===== src/rtl/cpu_pkg.sv =====
// Shared execute-stage definitions: ALU operation codes plus the GBR
// read-modify-write opcode and sequencer state encodings.
package cpu_pkg;

  typedef enum logic [3:0] {
    ALU_ADD = 4'd0,
    ALU_AND = 4'd1,
    ALU_OR  = 4'd2,
    ALU_XOR = 4'd3
  } alu_op_t;

  typedef enum logic [1:0] {
    RMW_AND = 2'b00,
    RMW_OR  = 2'b01,
    RMW_XOR = 2'b10,
    RMW_TST = 2'b11
  } rmw_op_t;

  typedef enum logic [2:0] {
    IDLE = 3'd0,
    ADDR = 3'd1,
    RD   = 3'd2,
    OP   = 3'd3,
    WR   = 3'd4,
    DONE = 3'd5
  } rmw_state_t;

  // TST is a non-destructive AND; only the T bit is updated.
  function automatic alu_op_t rmw_alu_code(input rmw_op_t op);
    case (op)
      RMW_AND: rmw_alu_code = ALU_AND;
      RMW_OR:  rmw_alu_code = ALU_OR;
      RMW_XOR: rmw_alu_code = ALU_XOR;
      default: rmw_alu_code = ALU_AND;
    endcase
  endfunction

endpackage


===== src/rtl/gbr_rmw_ctrl.sv =====
// Sequencer for AND.B/OR.B/XOR.B/TST.B #imm,@(R0,GBR): borrows the shared ALU for
// address and logic op, runs the byte read/write. Optional watchdog: GBR_RMW_TIMEOUT_EN.
module gbr_rmw_ctrl
  import cpu_pkg::*;
#(
  parameter int REG_WIDTH      = 32,
  parameter int TIMEOUT_CYCLES = 16
) (
  input  logic                 clock,
  input  logic                 rst,
  input  logic                 start,
  input  logic [1:0]           op,
  input  logic [REG_WIDTH-1:0] r0,
  input  logic [REG_WIDTH-1:0] gbr,
  input  logic [7:0]           imm,
  output logic                 ready,
  output logic                 done,
  output logic                 t_we,
  output logic                 t_val,
  output logic                 err,
  output logic [REG_WIDTH-1:0] alu_op_a,
  output logic [REG_WIDTH-1:0] alu_op_b,
  output logic [REG_WIDTH-1:0] alu_operation,
  output logic                 alu_carry_in,
  input  logic [REG_WIDTH-1:0] alu_result,
  output logic                 mem_req,
  output logic                 mem_we,
  output logic [REG_WIDTH-1:0] mem_addr,
  output logic [7:0]           mem_wdata,
  input  logic [7:0]           mem_rdata,
  input  logic                 mem_ack,
  output logic [2:0]           state
);

  // Handshakes: a start is taken on a rising edge where start && ready. A memory
  // access is in flight while mem_req is high; mem_we/mem_addr/mem_wdata hold
  // steady until the edge that samples mem_ack high, which ends the access.

  rmw_state_t cur;
  rmw_op_t    op_q;
  logic [7:0] imm_q;

  assign alu_carry_in = 1'b0;
  assign state        = cur;

`ifdef GBR_RMW_TIMEOUT_EN
  localparam int CNT_W = $clog2(TIMEOUT_CYCLES + 1);
  logic [CNT_W-1:0] wait_cnt;
`else
  assign err = 1'b0;
`endif

  always_ff @(posedge clock or posedge rst) begin
    if (rst) begin
      cur           <= IDLE;
      op_q          <= RMW_AND;
      imm_q         <= '0;
      ready         <= 1'b1;
      done          <= 1'b0;
      t_we          <= 1'b0;
      t_val         <= 1'b0;
      alu_op_a      <= '0;
      alu_op_b      <= '0;
      alu_operation <= REG_WIDTH'(ALU_ADD);
      mem_req       <= 1'b0;
      mem_we        <= 1'b0;
      mem_addr      <= '0;
      mem_wdata     <= '0;
`ifdef GBR_RMW_TIMEOUT_EN
      err           <= 1'b0;
      wait_cnt      <= '0;
`endif
    end else begin
      done  <= 1'b0;
      t_we  <= 1'b0;
      t_val <= 1'b0;
`ifdef GBR_RMW_TIMEOUT_EN
      err   <= 1'b0;
`endif
      case (cur)
        IDLE: begin
          if (start) begin
            op_q          <= rmw_op_t'(op);
            imm_q         <= imm;
            alu_op_a      <= r0;
            alu_op_b      <= gbr;
            alu_operation <= REG_WIDTH'(ALU_ADD);
            ready         <= 1'b0;
            cur           <= ADDR;
          end
        end

        // Effective address wraps at 2^REG_WIDTH; the ALU carry-out is unused.
        ADDR: begin
          mem_addr <= alu_result;
          mem_req  <= 1'b1;
          mem_we   <= 1'b0;
          alu_op_a <= '0;
          alu_op_b <= '0;
`ifdef GBR_RMW_TIMEOUT_EN
          wait_cnt <= '0;
`endif
          cur      <= RD;
        end

        RD: begin
          if (mem_ack) begin
            mem_req       <= 1'b0;
            alu_op_a      <= REG_WIDTH'(mem_rdata);
            alu_op_b      <= REG_WIDTH'(imm_q);
            alu_operation <= REG_WIDTH'(rmw_alu_code(op_q));
            cur           <= OP;
          end
`ifdef GBR_RMW_TIMEOUT_EN
          else if (wait_cnt == CNT_W'(TIMEOUT_CYCLES - 1)) begin
            mem_req <= 1'b0;
            err     <= 1'b1;
            ready   <= 1'b1;
            cur     <= IDLE;
          end else begin
            wait_cnt <= wait_cnt + CNT_W'(1);
          end
`endif
        end

        OP: begin
          alu_op_a      <= '0;
          alu_op_b      <= '0;
          alu_operation <= REG_WIDTH'(ALU_ADD);
          if (op_q == RMW_TST) begin
            t_val <= (alu_result[7:0] == 8'h00);
            t_we  <= 1'b1;
            done  <= 1'b1;
            cur   <= DONE;
          end else begin
            mem_wdata <= alu_result[7:0];
            mem_req   <= 1'b1;
            mem_we    <= 1'b1;
`ifdef GBR_RMW_TIMEOUT_EN
            wait_cnt  <= '0;
`endif
            cur       <= WR;
          end
        end

        WR: begin
          if (mem_ack) begin
            mem_req <= 1'b0;
            mem_we  <= 1'b0;
            done    <= 1'b1;
            cur     <= DONE;
          end
`ifdef GBR_RMW_TIMEOUT_EN
          else if (wait_cnt == CNT_W'(TIMEOUT_CYCLES - 1)) begin
            mem_req <= 1'b0;
            mem_we  <= 1'b0;
            err     <= 1'b1;
            ready   <= 1'b1;
            cur     <= IDLE;
          end else begin
            wait_cnt <= wait_cnt + CNT_W'(1);
          end
`endif
        end

        DONE: begin
          ready <= 1'b1;
          cur   <= IDLE;
        end

        default: begin
          mem_req <= 1'b0;
          mem_we  <= 1'b0;
          ready   <= 1'b1;
          cur     <= IDLE;
        end
      endcase
    end
  end

endmodule


===== config.mk =====
export PLATFORM = ihp-sg13g2
export DESIGN_NAME = gbr_rmw_ctrl
export DESIGN_NICKNAME = d
export VERILOG_FILES = /design/src/rtl/cpu_pkg.sv /design/src/rtl/gbr_rmw_ctrl.sv
export SDC_FILE = /design/constraint.sdc
export NUM_CORES = 1
export LEC_CHECK = 0
export ABC_CLOCK_PERIOD_IN_PS = 3530
export BUFFER_PORTS_ARGS = -buffer_cell sg13g2_buf_4
export CELL_PAD_IN_SITES_DETAIL_PLACEMENT = 0
export CELL_PAD_IN_SITES_GLOBAL_PLACEMENT = 1
export CORE_ASPECT_RATIO = 1.2
export CORE_MARGIN = 22
export CORE_UTILIZATION = 38
export DETAILED_ROUTE_END_ITERATION = 16
export GPL_TIMING_DRIVEN = 0
export PLACE_DENSITY_LB_ADDON = 0.3
export SLEW_MARGIN = 20
export SYNTH_ARGS = -nofsm -noshare
export SYNTH_HDL_FRONTEND = slang
export SYNTH_SLANG_ARGS = --single-unit

===== constraint.sdc =====
create_clock -name clock -period 3.53 [get_ports clock]
set_input_delay 0.5295 -clock clock [delete_from_list [all_inputs] [get_ports clock]]
set_output_delay 0.5295 -clock clock [all_outputs]
set_load 0.005 [all_outputs]

===== ihp-sg13g2_excerpts/config.mk =====
# From ihp-sg13g2/config.mk (excerpt)
# A value set with ?= is a default, which the design's own settings replace.
export DONT_USE_CELLS += \
sg13g2_lgcp_1 \
sg13g2_sighold \
sg13g2_slgcp_1 \
sg13g2_dfrbp_2
export IO_PLACER_V ?= Metal2
export IO_PLACER_H ?= Metal3
export CORE_MARGIN ?= 17.5
export PLACE_DENSITY ?= 0.65
export MIN_ROUTING_LAYER    ?= Metal2
export MAX_ROUTING_LAYER    ?= Metal5

===== ihp-sg13g2_excerpts/tech.lef =====
# From ihp-sg13g2/lef/sg13g2_tech.lef (excerpt)
LAYER Metal2
  TYPE ROUTING ;
  DIRECTION VERTICAL ;
  PITCH 0.48 ;
  WIDTH 0.20 ;
END Metal2
LAYER Metal3
  TYPE ROUTING ;
  DIRECTION HORIZONTAL ;
  PITCH 0.42 ;
  WIDTH 0.20 ;
END Metal3
LAYER Metal4
  TYPE ROUTING ;
  DIRECTION VERTICAL ;
  PITCH 0.48 ;
  WIDTH 0.20 ;
END Metal4
LAYER Metal5
  TYPE ROUTING ;
  DIRECTION HORIZONTAL ;
  PITCH 0.42 ;
  WIDTH 0.20 ;
END Metal5
# From ihp-sg13g2/lef/sg13g2_stdcell.lef (excerpt)
SITE CoreSite
  CLASS CORE ;
  SIZE 0.48 BY 3.78 ;
END CoreSite

===== ihp-sg13g2_excerpts/setRC.tcl =====
# From ihp-sg13g2/setRC.tcl (excerpt)
# Resistance in kohm and capacitance in pF, per um of wire. Final timing uses extracted values instead.
set_layer_rc -layer Metal2 -resistance 2.53519E-03 -capacitance 1.69121E-04
set_layer_rc -layer Metal3 -resistance 1.54329E-03 -capacitance 1.82832E-04
set_layer_rc -layer Metal4 -resistance 6.31424E-04 -capacitance 1.66454E-04
set_layer_rc -layer Metal5 -resistance 6.84051E-04 -capacitance 8.57431E-05
set_wire_rc -signal -resistance 2.07259E-03 -capacitance 1.73072E-04
set_wire_rc -clock -resistance 2.48603E-03 -capacitance 1.44812E-04

===== ihp-sg13g2_excerpts/cells.lib =====
/* Parts of the Liberty data used for synthesis and timing (excerpt, values as in the source). It
   holds, for a selection of cell families, the type with the most total area after synthesis (run
   1). Some cells of the worst setup path after synthesis (run 1) are included. Some of that path's
   arcs have their delay table, with only the index points near the path's slews and loads. Where
   several tables fit an arc's edges, the slowest sets its delay; tables that set no delay on this
   path are left out. The other tables are samples, cut to their first index points. Everything else
   is left out. */
/* ihp-sg13g2/lib/sg13g2_stdcell_typ_1p20V_25C.lib */
library (sg13g2_stdcell_typ_1p20V_25C) {
  delay_model : table_lookup;
  capacitive_load_unit (1,pf);
  leakage_power_unit : "1pW";
  time_unit : "1ns";
  voltage_unit : "1V";
  nom_temperature : 25;
  nom_voltage : 1.2;
  operating_conditions (sg13g2_stdcell_typ_1p20V_25C) {
    process : 1;
    temperature : 25;
    voltage : 1.2;
  }
  lu_table_template (TIMING_DELAY_7x7ds1) {
    variable_1 : input_net_transition;
    variable_2 : total_output_net_capacitance;
  }
  power_lut_template (passive_POWER_7x1ds1) {
    variable_1 : input_transition_time;
  }
  cell (sg13g2_a22oi_1) {
    area : 10.8486;
    cell_leakage_power : 138.865;
    pin (Y) {
      direction : "output";
      function : "!((A1*A2)+(B1*B2))";
      timing () {
        related_pin : "A2";
        timing_sense : negative_unate;
        timing_type : combinational;
        when : "(A1 * B1)";
        cell_fall (TIMING_DELAY_7x7ds1) {
          index_1 ("0.0186, 0.0966");
          index_2 ("0.001, 0.0234");
          values ( \
            "0.0483823, 0.143352", \
            "0.0785711, 0.180684" \
          );
        }
      }
    }
    pin (A1) {
      direction : "input";
      capacitance : 0.00310361;
    }
    pin (A2) {
      direction : "input";
      capacitance : 0.00309569;
    }
    pin (B1) {
      direction : "input";
      capacitance : 0.00303787;
    }
    pin (B2) {
      direction : "input";
      capacitance : 0.00301539;
    }
  }
  cell (sg13g2_and2_1) {
    area : 9.072;
    pin (X) {
      direction : "output";
      function : "(A*B)";
      timing () {
        related_pin : "B";
        timing_sense : positive_unate;
        timing_type : combinational;
        cell_rise (TIMING_DELAY_7x7ds1) {
          index_1 ("0.0186, 0.0966");
          index_2 ("0.001, 0.0234");
          values ( \
            "0.0708644, 0.139707", \
            "0.101782, 0.171414" \
          );
        }
      }
    }
    pin (A) {
      direction : "input";
      capacitance : 0.00254256;
    }
    pin (B) {
      direction : "input";
      capacitance : 0.00253612;
    }
  }
  cell (sg13g2_buf_4) {
    area : 14.5152;
    pin (X) {
      direction : "output";
      function : "A";
      timing () {
        related_pin : "A";
        timing_sense : positive_unate;
        timing_type : combinational;
        cell_rise (TIMING_DELAY_7x7ds1) {
          index_1 ("0.0186, 0.0966");
          index_2 ("0.001, 0.0936, 0.156");
          values ( \
            "0.0708627, 0.146472, 0.190494", \
            "0.112562, 0.189354, 0.233147" \
          );
        }
      }
    }
    pin (A) {
      direction : "input";
      capacitance : 0.00370215;
    }
  }
  cell (sg13g2_buf_8) {
    area : 23.5872;
    cell_leakage_power : 692.69;
    pin (X) {
      direction : "output";
      function : "A";
      timing () {
        related_pin : "A";
        timing_sense : positive_unate;
        timing_type : combinational;
        cell_rise (TIMING_DELAY_7x7ds1) {
          index_1 ("0.0186, 0.0966");
          index_2 ("0.001, 0.1872, 0.312");
          values ( \
            "0.0558704, 0.128711, 0.172578", \
            "0.0936785, 0.167695, 0.211413" \
          );
        }
      }
    }
    pin (A) {
      direction : "input";
      capacitance : 0.00856578;
    }
  }
  cell (sg13g2_dfrbpq_1) {
    area : 48.9888;
    cell_leakage_power : 510.516;
    pin (Q) {
      direction : "output";
      function : "IQ";
    }
    pin (CLK) {
      direction : "input";
      capacitance : 0.00276968;
      internal_power () {
        rise_power (passive_POWER_7x1ds1) {
          index_1 ("0.0186, 0.0966, 0.174");
          values ( \
            "0.0110468, 0.0106605, 0.0106869" \
          );
        }
      }
    }
    pin (D) {
      direction : "input";
      capacitance : 0.00141962;
    }
    pin (RESET_B) {
      direction : "input";
      capacitance : 0.00508666;
    }
    ff (IQ,IQN) {
      clear : "RESET_B'";
      clocked_on : "CLK";
      next_state : "D";
    }
  }
  cell (sg13g2_inv_1) {
    area : 5.4432;
    pin (Y) {
      direction : "output";
      function : "!(A)";
      timing () {
        related_pin : "A";
        timing_sense : negative_unate;
        timing_type : combinational;
        cell_rise (TIMING_DELAY_7x7ds1) {
          index_1 ("0.0186, 0.0966, 0.174");
          index_2 ("0.001, 0.0234");
          values ( \
            "0.0205647, 0.0848969", \
            "0.0398334, 0.127379", \
            "0.0494593, 0.16103" \
          );
        }
      }
    }
    pin (A) {
      direction : "input";
      capacitance : 0.00286745;
    }
  }
  cell (sg13g2_mux2_1) {
    area : 18.144;
    cell_leakage_power : 246.339;
    pin (X) {
      direction : "output";
      function : "(!S*A0)+(S*A1)";
    }
    pin (A0) {
      direction : "input";
      capacitance : 0.00278055;
    }
    pin (A1) {
      direction : "input";
      capacitance : 0.00288461;
    }
    pin (S) {
      direction : "input";
      capacitance : 0.00505031;
    }
  }
  cell (sg13g2_nor2b_1) {
    area : 9.072;
    pin (Y) {
      direction : "output";
      function : "!(A+!B_N)";
      timing () {
        related_pin : "B_N";
        timing_sense : positive_unate;
        timing_type : combinational;
        cell_rise (TIMING_DELAY_7x7ds1) {
          index_1 ("0.0186, 0.0966");
          index_2 ("0.001, 0.0234");
          values ( \
            "0.0718906, 0.203199", \
            "0.105429, 0.236985" \
          );
        }
      }
    }
    pin (A) {
      direction : "input";
      capacitance : 0.00292348;
    }
    pin (B_N) {
      direction : "input";
      capacitance : 0.00226593;
    }
  }
}

[Word level (Yosys, flattened, before mapping)]
Cells that the tools add are included.
Storage, ports and cells
  flip-flop bits (word level): 155
  input port bits: 118
  logic and storage cells: 75
  output and inout port bits: 147
Cells by class
  multiplexer cells: 27
  bitwise operators: 4
  reduce and logical (&&, ||, !) cells: 17
  equal/unequal tests: 13
Operators with widths (count)
  $pmux 32 s3: 3
  $mux 32: 6
  $pmux 3 s5: 1
  $reduce_and 3->1: 5
  $mux 1: 9
  $mux 3: 3
  $logic_not 8->1: 1
  $ne 2x2->1 const B: 4
  $eq 3x2->1 const B: 2
  $eq 3x3->1 const B: 2
  $reduce_and 2->1: 3
  $reduce_bool 3->1: 2
  $reduce_or 2->1: 3
  $eq 2x2->1 const B: 2
  $not 1->1: 4
  $pmux 1 s2: 2
  $pmux 1 s4: 1
  $pmux 2 s2: 1
  $reduce_or 4->1: 1
  $eq 3x1->1 const B: 1
  $logic_not 3->1: 1
  $pmux 1 s3: 1
  $reduce_or 3->1: 1
  $eq 2x1->1 const B: 1
  $ne 2x1->1 const B: 1

[Depth between registers and ports, before layout]
Gate-level depths: netlist (run 1).
  depth after elaboration: 4
  depth in mapped cells: 8
  mapped depth without buffers: 4

[Worst setup path before layout (run 1)]
OpenSTA, ideal clock, no wires.
  kind: in2reg
  start: input start
  end: register alu_op_a[14]
  path buffers: 3
  cell stages on the path: 7
  data required time: 3414 ps
  arrival: 1095 ps
  path slack: 2319 ps
  setup time: 116 ps
  cells stage by stage: nor2b_1 > and2_1 > buf_4 > buf_8 > buf_8 > a22oi_1 > inv_1
Between the ends
  word-level cells in the longest chain between the ends: 2
Ends and longest elaborated chain
  start, declared: RTL line gbr_rmw_ctrl.sv:11  | input logic start,
  $ne 2x2->1 (no source line)
  $reduce_and 3->1 (no source line)
  end signal, assigned: RTL line gbr_rmw_ctrl.sv:85  | alu_op_a <= r0;
  end signal, assigned: RTL line gbr_rmw_ctrl.sv:109  | alu_op_a <= REG_WIDTH'(mem_rdata);
  end, declared: RTL line gbr_rmw_ctrl.sv:21  | output logic [REG_WIDTH-1:0] alu_op_a,
No other way between the ends.
A chain may end at the register's enable or synchronous reset.

[Worst setup path in the final report (run 1)]
  start: register cur[1] (netlist: state[1])
  end: register alu_op_b[1]
Between the ends
  word-level cells in the longest chain between the ends: 4
  elaborated cells between the ends (all ways): 10
  those cells by class: eq/ne (5); mux (1); reduce/logical (4)
Ends and longest elaborated chain
  start, declared: RTL line gbr_rmw_ctrl.sv:39  | rmw_state_t cur;
  start signal, assigned: RTL line gbr_rmw_ctrl.sv:55  | cur <= IDLE;
  start signal, assigned: RTL line gbr_rmw_ctrl.sv:89  | cur <= ADDR;
  start signal, assigned: RTL line gbr_rmw_ctrl.sv:103  | cur <= RD;
  $eq 3x2->1 or $eq 3x1->1 (tied branches): RTL line gbr_rmw_ctrl.sv:80  | case (cur)
  $reduce_or 2->1 (no source line)
  $reduce_bool 3->1 (no source line)
  $reduce_and 3->1 (no source line)
  end signal, assigned: RTL line gbr_rmw_ctrl.sv:86  | alu_op_b <= gbr;
  end signal, assigned: RTL line gbr_rmw_ctrl.sv:110  | alu_op_b <= REG_WIDTH'(imm_q);
  end, declared: RTL line gbr_rmw_ctrl.sv:22  | output logic [REG_WIDTH-1:0] alu_op_b,
Several ways; a longest one is shown, not always the timed one.

[Use of the excerpt's cells after synthesis (run 1)]
Instances and area
  dfrbpq_1: count 125, area of all instances 6123.6 sq um
  mux2_1: count 51, area of all instances 925.3 sq um
  a22oi_1: count 65, area of all instances 705.2 sq um
  buf_8: count 16, area of all instances 377.4 sq um
  inv_1: count 56, area of all instances 304.8 sq um
  buf_4: count 6, area of all instances 87.1 sq um
  and2_1: count 2, area of all instances 18.1 sq um
  nor2b_1: count 2, area of all instances 18.1 sq um
  other types (20): count 109, area of all instances 1074.1 sq um
  total: count 432, area of all instances 9633.8 sq um

[Worst setup path after synthesis (run 1), arc by arc]
OpenSTA, ideal clock, no wires.
Start of the path
  kind: in2reg
  input arrival: 0.5295 ns
Arcs
  nor2b_1: pins B_N -> Y, edge in and out rise -> rise, input transition 0.0000 ns, output load 0.0061 pF, arc delay 0.0939 ns, arrival at the output 0.6234 ns
  and2_1: pins B -> X, edge in and out rise -> rise, input transition 0.0758 ns, output load 0.0039 pF, arc delay 0.1024 ns, arrival at the output 0.7258 ns
  buf_4: pins A -> X, edge in and out rise -> rise, input transition 0.0317 ns, output load 0.0348 pF, arc delay 0.1056 ns, arrival at the output 0.8313 ns
  buf_8: pins A -> X, edge in and out rise -> rise, input transition 0.0516 ns, output load 0.0582 pF, arc delay 0.0944 ns, arrival at the output 0.9258 ns
  buf_8: pins A -> X, edge in and out rise -> rise, input transition 0.0432 ns, output load 0.0315 pF, arc delay 0.0798 ns, arrival at the output 1.0056 ns
  a22oi_1: pins A2 -> Y, edge in and out rise -> fall, input transition 0.0301 ns, output load 0.0028 pF, arc delay 0.0606 ns, arrival at the output 1.0662 ns
  inv_1: pins A -> Y, edge in and out fall -> rise, input transition 0.0466 ns, output load 0.0014 pF, arc delay 0.0288 ns, arrival at the output 1.0950 ns
End of the path
  arrival: 1.0950 ns
  data required time: 3.4143 ns
  path slack: 2.3193 ns

==> results of run 1 <==
[worst min path at each step]
stage	startpoint	end	slack, ps	cells past startpoint
6_report	alu_op_b[4]	alu_op_b[4]	290	2
5_1_grt	alu_result[26]	mem_addr[26]	290	2
4_1_cts	alu_op_a[7]	alu_op_a[7]	290	2
3_5_place_dp	alu_op_a[7]	alu_op_a[7]	280	2
3_3_place_gp	alu_op_b[3]	alu_op_b[3]	270	2
2_1_floorplan	alu_op_a[1]	alu_op_a[1]	270	2
[power by group through the flow]
stage                     Clock, mW  Sequential, mW  Combinational (mW)
final                          1.87            3.05                1.98
after global routing           1.97            3.10                2.16
after CTS                      1.89            3.06                2.02
after detailed placement          0            3.06                2.02
after global placement            0            3.06                1.91
after floorplan                   0            3.03               0.941
[layout make-up]
cell class | instances | area (um^2)
fillers | 1200 | 9590
flip-flops and latches | 125 | 6120
repair buffers | 276 | 3690
multi-input cells | 191 | 2350
clock buffers | 49 | 1500
plain buffers | 59 | 851
inverters | 56 | 305
tie cells | 32 | 232
clock inverters | 3 | 16.3
[cells by family after synthesis]
group	Yosys count	share of synthesized area (%)
muxes	51	9.61
AOI/OAI and AO/OA	98	10.5
and+or+nand+nor	41	4.12
xor gates and xnor gates	1	0.151
buffers and inverters	115	12.0
other	1	0.0753
DFF	125	63.6
[placed cells by master (no fill, tap or decap), types with 19 or more instances in the layout]
cell,count
buf_4,238
dfrbpq_1,125
buf_1,76
a22oi_1,65
inv_1,59
mux2_1,51
buf_8,49
tielo,32
o21ai_1,28
buf_16,19
[critical path: cells and delay by family, from the launching register on]
kind            cells  cell delay, ps
compound gates      2             180
buf+inv             6            1150
flops               1             230
mux                 1             220
simple gates        1              90
[per-layer routing]
| metal | routed length [um] | global-route usage [%] | vias to the layer above |
|---|---|---|---|
| Metal5 | 0 | 0 | - |
| Metal4 | 446 | 0 | 0 |
| Metal3 | 11900 | 13.8 | 54 |
| Metal2 | 13300 | 20.4 | 1935 |
| Metal1 | - | - | 2246 |
[metrics by stage]
stage / instances / TNS, ps
after floorplan: 463 / 0
after global placement: 695 / -19650
after detailed placement: 739 / 0
after CTS: 791 / 0
after global routing: 791 / 0
final: 791 / 0
[sequential cells by signal, indices dropped and copies added, names as in the netlist]
name / cells
mem_addr: 32
ready: 1
t_val: 1
imm_q: 8
alu_operation: 2
mem_wdata: 8
t_we: 1
mem_we: 1
done: 1
alu_op_b: 32
alu_op_a: 32
mem_req: 1
state: 3
op_q: 2
==> impl_metrics.py, run 1 <==
metrics = {
    "status": {
        "outcome": "complete, but fails checks",
        "violations": "max-fanout violations",
    },
    "route": {
        "wl_per_cell_um": 32.3,
        "vias": 4235,
        "drt_iter0_drc": 140,
        "drc": 0,
        "via_per_inst": 5.35,
        "firstDrtPassIters": 4,
        "wirelength_mm": 25.6,
        "drt.antenna.violating_nets": 0,
    },
    "synth": {
        "synth_cell_type_count": 28,
        "synth_commonest_cells": "dfrbpq_1 (125), a22oi_1 (65), inv_1 (56), mux2_1 (51), buf_1 (32)",
        "ys_seq_area_share_pct": 63.6,
        "syn_avg_cell_area_um2": 22.3,
        "ys_ff_latch": 125,
        "yosysTopAreaCell": "dfrbpq_1",
        "synth_top_area_share_pct": 63.6,
        "syn_inst": 432,
        "synth_area_leaders": "dfrbpq_1 (64%), mux2_1 (9.6%), a22oi_1 (7.3%)",
        "yosysWarnings": 1,
        "synth_most_common_cell": "dfrbpq_1",
        "synthesis.area_um2": 9640,
        "synth_ff_type": "dfrbpq_1",
    },
    "worst_setup_path": {
        "cp_slowest_cell": "buf_1",
        "max_stage_delay_ps": 380,
        "cp.arrival_ps": 2240,
        "crit_type": "reg2reg",
        "r2r-end": "alu_op_b[1]",
        "cp-endpoint": "alu_op_b[1]",
        "cpMostUsedCell": "buf_1",
        "start_kind": "register",
        "rr_startpoint": "state[1]",
        "crit_path_end_kind": "register",
        "critPathLaunch": "state[1]",
        "reg2reg_depth": 10,
        "cp_max_fo": 8,
        "cp_cell_sequence": "buf_16 -> buf_1 -> mux2_1 -> o21ai_1 -> buf_8 -> buf_1 -> buf_8 -> buf_1 -> nand2_2 -> o21ai_1",
        "ff2ff_setup_slack_ps": 1510,
        "crit_required_ps": 3760,
    },
    "timing": {
        "setup_ws_ps": 1510,
        "slew_headroom_pct": 80.6,
        "drv_fanout": 1,
        "fin_hold_ws_ps": 286,
        "fin_skew_ps": 12.9,
        "drv_slew": 0,
        "period_share_pct": 57.1,
        "worst_slew_pin_slew_ps": 486,
        "min_period_ps": 2020,
        "setup_viol_count_final": 0,
        "rsz0062_at_grt": "no",
        "finalHoldViolCount": 0,
        "fmax_ghz": 0.496,
    },
    "power_and_ir_drop": {
        "power_density_nw_per_um2": 458,
        "p_clk_share_pct": 27.1,
        "fin_total_pwr_mw": 6.90,
        "seq_power_share_pct": 44.2,
        "swShare_pct": 22.0,
        "pwr-share-comb_pct": 28.7,
        "p_leak_nw": 760,
        "p_int_mw": 5.38,
        "p_sw_mw": 1.52,
        "vdd_drop_max_mv": 7.28,
    },
    "clock_tree": {
        "numClockSinks": 125,
        "cts_hold_buf": 0,
        "cts_tree": "done",
        "ctsLongestPathBuffers": 3,
        "cts_buffers": 49,
        "htreeDepth": 5,
        "cts_resized": 0,
        "cts.clk_slew.worst_paths_ps": 20,
        "cts_root_buf": "buf_8",
        "clk_latency_ps": 370,
        "postCtsSetupRepairBufs": 0,
    },
    "grt": {
        "track_usage_pct": 8.38,
        "antenna_found_initial": 0,
        "grt_pass1_vias": 4759,
        "gr-total-overflow": 0,
        "grt_pass1_wl_mm": 37.8,
        "grt_max_degree": 17,
    },
    "placement": {
        "place_area_um2": 13500,
        "place_ws_ps": 1470,
        "dp_hpwl_mm": 20.9,
        "place_congestion": 0.615,
        "port_buffers": 232,
    },
    "final_layout": {
        "finalNetCount": 908,
        "diodes": 0,
        "drive_gt1_share_pct": 40.7,
        "postLayoutCellArea_um2": 15100,
        "syn_to_final_growth_pct": 56.4,
        "final_core_util_pct": 61.1,
    },
    "die": {
        "die_x_um": 189,
        "tapCellCount": 0,
        "rows": 45,
        "start_util_pct": 39.1,
        "core_um2": 24700,
        "die_h_um": 218,
        "ios": 265,
        "die-area_um2": 41400,
    },
    "min_path": {
        "hp-class": "reg2reg",
    },
    "job": {
        "drv_cap": 0,
    },
}
Note: power is estimated with default switching activity, not from simulation.
==> run 2: changes to the inputs <==
--- a/config.mk
+++ b/config.mk
@@ -5,13 +5,13 @@
 export SDC_FILE = /design/constraint.sdc
 export NUM_CORES = 1
 export LEC_CHECK = 0
-export ABC_CLOCK_PERIOD_IN_PS = 3530
+export ABC_CLOCK_PERIOD_IN_PS = 1800
 export BUFFER_PORTS_ARGS = -buffer_cell sg13g2_buf_4
 export CELL_PAD_IN_SITES_DETAIL_PLACEMENT = 0
 export CELL_PAD_IN_SITES_GLOBAL_PLACEMENT = 1
 export CORE_ASPECT_RATIO = 1.2
 export CORE_MARGIN = 22
-export CORE_UTILIZATION = 38
+export CORE_UTILIZATION = 34
 export DETAILED_ROUTE_END_ITERATION = 16
 export GPL_TIMING_DRIVEN = 0
 export PLACE_DENSITY_LB_ADDON = 0.3
==> constraint.sdc (replaced) <==
create_clock -name clock -period 1.8 [get_ports clock]
set_input_delay 0.27 -clock clock [delete_from_list [all_inputs] [get_ports clock]]
set_output_delay 0.27 -clock clock [all_outputs]
set_load 0.005 [all_outputs]
==> run 2 against run 1 <==
The flow still finishes with violations (max-fanout violations). Cell area barely moved. Combinational power rose by 96%. Setup slack got worse by 1400 ps. Maximum frequency rose by 21%. Register-to-register slack got worse by 1400 ps. Die area rose by 9.2%. Final cell count fell by 0.13%. Critical endpoint is now alu_op_b[18]. Largest power group unchanged.
==> impl_metrics.py, run 2 (synthesized netlist as in run 1, its figures left out) <==
metrics = {
    "worst_setup_path": {
        "start_kind": "register",
        "crit_path_end_kind": "register",
        "ff2ff_setup_slack_ps": 130,
        "cp_max_fo": 8,
        "r2r-end": "alu_op_b[18]",
        "reg2reg_depth": 10,
        "crit_type": "reg2reg",
        "crit_required_ps": 2040,
        "rr_startpoint": "state[1]",
        "cp.arrival_ps": 1910,
    },
    "route": {
        "vias": 4281,
        "drt.antenna.violating_nets": 0,
        "wl_per_cell_um": 32.9,
        "drc": 0,
        "drt_iter0_drc": 110,
        "firstDrtPassIters": 4,
        "via_per_inst": 5.42,
        "wirelength_mm": 26.0,
    },
    "min_path": {
        "hold_path_depth": 3,
        "min_from": "r0[16]",
        "min_to": "alu_op_a[16]",
        "hp-class": "in2reg",
    },
    "final_layout": {
        "diodes": 0,
        "syn_to_final_growth_pct": 56.5,
        "top_regs": "alu_op_a x32, alu_op_b x32, mem_addr x32",
        "drive_gt1_share_pct": 41.6,
        "instances_no_fill": 790,
        "fillCellCount": 1502,
        "most-common-layout-cells": "buf_4 (239), dfrbpq_1 (125), buf_1 (69)",
        "final_common_cell": "buf_4",
        "final_core_util_pct": 54.1,
        "finalNetCount": 907,
    },
    "job": {
        "drv_cap": 0,
    },
    "placement": {
        "dpl.cell_count": 738,
        "dp_hpwl_mm": 21.4,
        "place_congestion": 0.612,
        "port_buffers": 232,
    },
    "clock_tree": {
        "cts_buffers": 49,
        "cts.clk_slew.worst_paths_ps": 20,
        "numClockSinks": 125,
        "postCtsSetupRepairBufs": 0,
        "cts_hold_buf": 0,
        "cts_tree": "done",
        "cts_root_buf": "buf_8",
        "ctsLongestPathBuffers": 3,
        "clk_latency_ps": 370,
        "htreeDepth": 5,
    },
    "power_and_ir_drop": {
        "vdd_drop_max_mv": 12.6,
        "p_leak_nw": 948,
        "power_density_nw_per_um2": 898,
    },
    "timing": {
        "setup_viol_count_final": 0,
        "min_period_ps": 1670,
        "fin_skew_ps": 13.2,
        "finalHoldViolCount": 0,
        "drv_slew": 0,
        "drv_fanout": 1,
        "period_share_pct": 92.6,
        "slew_headroom_pct": 89.3,
        "worst_slew_pin_slew_ps": 269,
        "fmax_ghz": 0.600,
        "rsz0062_at_grt": "no",
    },
    "status": {
        "outcome": "complete, but fails checks",
        "violations": "max-fanout violations",
    },
    "grt": {
        "grt_pass1_vias": 4824,
        "antenna_found_initial": 0,
        "grt_pass1_wl_mm": 38.0,
        "gr-total-overflow": 0,
        "track_usage_pct": 7.74,
        "grt_max_degree": 17,
    },
    "die": {
        "die_h_um": 228,
        "ios": 265,
        "core_um2": 27900,
        "rows": 48,
        "die-area_um2": 45200,
        "start_util_pct": 34.6,
        "tapCellCount": 0,
        "die_x_um": 198,
    },
}
==> run 2: critical path, cell delays in order, from the launching register on <==
cell and delay [ps]:
dfrbpq_1 230, buf_16 100, buf_1 160, mux2_1 220, o21ai_1 140, buf_8 110
buf_4 170, buf_8 110, buf_1 170, a22oi_1 100, inv_1 40
==> run 2: worst max-delay path by stage <==
stage               startpoint      endpoint  depth (start not counted)
floorplan                  rst   alu_op_a[0]                          1
global placement           rst  alu_op_a[16]                          2
detailed placement    state[1]  alu_op_b[27]                         10
CTS                   state[1]  alu_op_a[18]                         11
global route          state[1]  alu_op_b[18]                         10
finish                state[1]  alu_op_b[18]                         10
==> run 2: routing by layer <==
layer / track usage [%] / share of wire [%] / wire length [um]
Metal3: 12.8 / 47 / 12200
Metal2: 18.7 / 51 / 13300
Metal4: 0.199 / 1.8 / 470
Metal5: 0 / 0 / 0
==> run 2: report_power, final <==
part | internal, mW | total, mW | switching (mW)
sequential | 5.51 | 5.99 | 0.476
clock | 2.63 | 3.67 | 1.04
combinational | 2.41 | 3.88 | 1.47
total | 10.5 | 13.5 | 2.98
==> run 2: final cells by class <==
type	count	area (um^2)	share of cell area [%]
sequential	125	6120	40.6
buffer	59	851	5.64
clock buffer	49	1500	9.97
clock inverter	3	16.3	0.108
multi-input combinational	191	2350	15.6
inverter	56	307	2.03
timing repair buffer	275	3700	24.5
tie	32	232	1.54
==> run 2: timing repair <==
| action | CTS | global route |
|---|---|---|
| pin swaps | 0 | 0 |
| endpoints found under the setup margin | 54 | 28 |
| gates resized for setup | 2 | 5 |
==> run 2: stage by stage <==
step	worst slack, ps	hold WS (ps)	instance area [um^2]	setup TNS [ps]	power (mW)
final	134	92.3	15100	0	13.5
after global routing	3.62	36.3	15100	0	14.2
after CTS	43.2	69.7	15100	0	13.7
after detailed placement	-222	280	13500	-9850	9.97
after global placement	-264	275	13200	-28620	9.75
after floorplan	226	270	9860	0	7.76
==> run 3: changes to the inputs <==
--- a/config.mk
+++ b/config.mk
@@ -10,7 +10,6 @@
 export CELL_PAD_IN_SITES_DETAIL_PLACEMENT = 0
 export CELL_PAD_IN_SITES_GLOBAL_PLACEMENT = 1
 export CORE_ASPECT_RATIO = 1.2
-export CORE_MARGIN = 22
 export CORE_UTILIZATION = 34
 export DETAILED_ROUTE_END_ITERATION = 16
 export GPL_TIMING_DRIVEN = 0
==> run 3 against run 2 <==
The flow still finishes with violations (max-fanout violations). Register-to-register slack lost 20 ps. Count of clock-buffer cells in the layout is the same. Wire length shrank 7.1%. Maximum frequency shrank 1.0%.
==> impl_metrics.py, run 3 (synthesized netlist as in run 1, its figures left out) <==
metrics = {
    "job": {
        "drv_cap": 0,
    },
    "grt": {
        "grt_pass1_vias": 4741,
        "metal2_usage_pct": 18.5,
        "antenna_found_initial": 0,
        "track_usage_pct": 7.89,
        "grt_pass1_wl_mm": 36.2,
        "grtUsagemetal4_pct": 0,
        "gr-total-overflow": 0,
        "grt_max_degree": 17,
        "busiest_layer": "Metal2",
        "gr-usage-metal3_pct": 13.6,
    },
    "min_path": {
        "min_to": "alu_op_b[22]",
        "hp-class": "in2reg",
        "hold_path_depth": 3,
        "min_from": "gbr[22]",
    },
    "final_layout": {
        "fillCellCount": 1456,
        "most-common-layout-cells": "buf_4 (239), dfrbpq_1 (125), buf_1 (72)",
        "postLayoutCellArea_um2": 15100,
        "top_regs": "alu_op_a x32, alu_op_b x32, mem_addr x32",
        "regArea_um2": 6120,
        "final_common_cell": "buf_4",
        "multiInputGateArea_um2": 2350,
        "final_core_util_pct": 54.3,
        "diodes": 0,
        "drive_gt1_share_pct": 41.3,
        "syn_to_final_growth_pct": 56.5,
        "finalNetCount": 908,
    },
    "worst_setup_path": {
        "cp_slowest_cell": "dfrbpq_1",
        "cp.arrival_ps": 1920,
        "max_stage_delay_ps": 230,
        "cp_cell_sequence": "buf_16 -> buf_1 -> mux2_1 -> o21ai_1 -> buf_8 -> buf_4 -> buf_8 -> buf_1 -> nand2_2 -> o21ai_1",
        "r2r-end": "alu_op_b[2]",
        "ff2ff_setup_slack_ps": 120,
        "crit_path_end_kind": "register",
        "reg2reg_depth": 10,
        "crit_type": "reg2reg",
        "cp_max_fo": 8,
        "crit_required_ps": 2030,
        "rr_startpoint": "state[1]",
        "start_kind": "register",
    },
    "power_and_ir_drop": {
        "swShare_pct": 22.0,
        "vdd_drop_max_mv": 22.2,
        "seq_power_share_pct": 44.2,
        "p_sw_mw": 2.97,
        "p_int_mw": 10.5,
        "p_clk_share_pct": 27.4,
        "pwr-share-comb_pct": 28.5,
        "p_leak_nw": 951,
        "power_density_nw_per_um2": 896,
    },
    "die": {
        "ios": 265,
        "die-area_um2": 41400,
        "core_um2": 27800,
        "die_h_um": 219,
        "rows": 48,
        "tapCellCount": 0,
        "die_x_um": 189,
        "start_util_pct": 34.7,
    },
    "timing": {
        "worst_slew_pin_slew_ps": 270,
        "fmax_ghz": 0.594,
        "finalSetupTns_ps": 0,
        "fin_hold_ws_ps": 97.1,
        "setup_ws_ps": 117,
        "rsz0062_at_grt": "no",
        "finalHoldViolCount": 0,
        "setup_viol_count_final": 0,
        "slew_headroom_pct": 89.2,
        "fin_skew_ps": 6.46,
        "min_period_ps": 1680,
        "period_share_pct": 93.5,
        "drv_slew": 0,
        "drv_fanout": 1,
    },
    "route": {
        "firstDrtPassIters": 4,
        "drc": 0,
        "wirelength_mm": 24.1,
        "drt_iter0_drc": 133,
        "drt.antenna.violating_nets": 0,
        "wl_per_cell_um": 30.5,
        "via_per_inst": 5.25,
        "vias": 4151,
    },
    "clock_tree": {
        "cts_hold_buf": 0,
        "htreeDepth": 5,
        "clk_latency_ps": 360,
        "postCtsSetupRepairBufs": 0,
        "ctsLongestPathBuffers": 3,
        "numClockSinks": 125,
        "cts_root_buf": "buf_8",
        "cts_buffers": 49,
        "cts_tree": "done",
        "cts.clk_slew.worst_paths_ps": 20,
    },
    "status": {
        "violations": "max-fanout violations",
        "outcome": "complete, but fails checks",
    },
    "placement": {
        "place_ws_ps": -197,
        "dp_hpwl_mm": 19.6,
        "place_area_um2": 13500,
        "port_buffers": 232,
        "place_congestion": 0.587,
    },
}
## run 3: cell types whose count changed in the layout (fill, tap and decap cells not counted)
cell,previous run,this run
buf_2,7,5
buf_1,69,72
## run 3: cell type report
class | count | area share (%)
multi-input cells | 191 | 15.6
clock inverters | 3 | 0.108
clock buffers | 49 | 9.97
plain buffers | 59 | 5.64
inverters | 56 | 2.03
repair buffers | 276 | 24.5
tie cells | 32 | 1.54
flip-flops and latches | 125 | 40.6
## run 3: power groups by stage
stage	Combinational (mW)	Sequential (mW)	Clock, mW
4_1_cts	3.92	5.98	3.75
2_1_floorplan	1.84	5.92	0
3_3_place_gp	3.72	5.98	0
5_1_grt	4.19	6.07	3.89
3_5_place_dp	3.93	5.99	0
6_report	3.85	5.97	3.70
## run 3: what timing repair did
action	in CTS	in global routing
gates resized for setup	2	3
endpoints found under the setup margin	54	23
pin swaps	0	0
## run 3: per-stage QoR
stage | power, mW | instances
after floorplan | 7.76 | 463
after global placement | 9.70 | 695
after detailed placement | 9.92 | 739
after CTS | 13.7 | 791
after global routing | 14.1 | 791
final | 13.5 | 791
## run 3: layer usage
metal | up-vias | routed length (um) | part of all wire (%)
Metal3 | 29 | 11800 | 49
Metal5 | - | 0 | 0
Metal4 | 0 | 119 | 0.49
Metal2 | 1879 | 12200 | 51
Metal1 | 2243 | - | -
## run 3: worst max path at each step
stage | startpoint | to | slack [ps] | cells after the start
floorplan | rst | alu_op_a[0] | 230 | 1
global placement | rst | alu_op_b[8] | -250 | 2
detailed placement | state[1] | alu_op_b[6] | -200 | 10
CTS | state[1] | alu_op_a[14] | 20 | 11
global route | state[1] | alu_op_a[28] | 20 | 11
finish | state[1] | alu_op_b[2] | 120 | 10
## run 3: critical path, delay by kind of cell, from the launching register on
family	cells	cell delay, ps
simple gates	1	90
buf+inv	6	850
compound gates	2	170
flops	1	230
mux	1	210
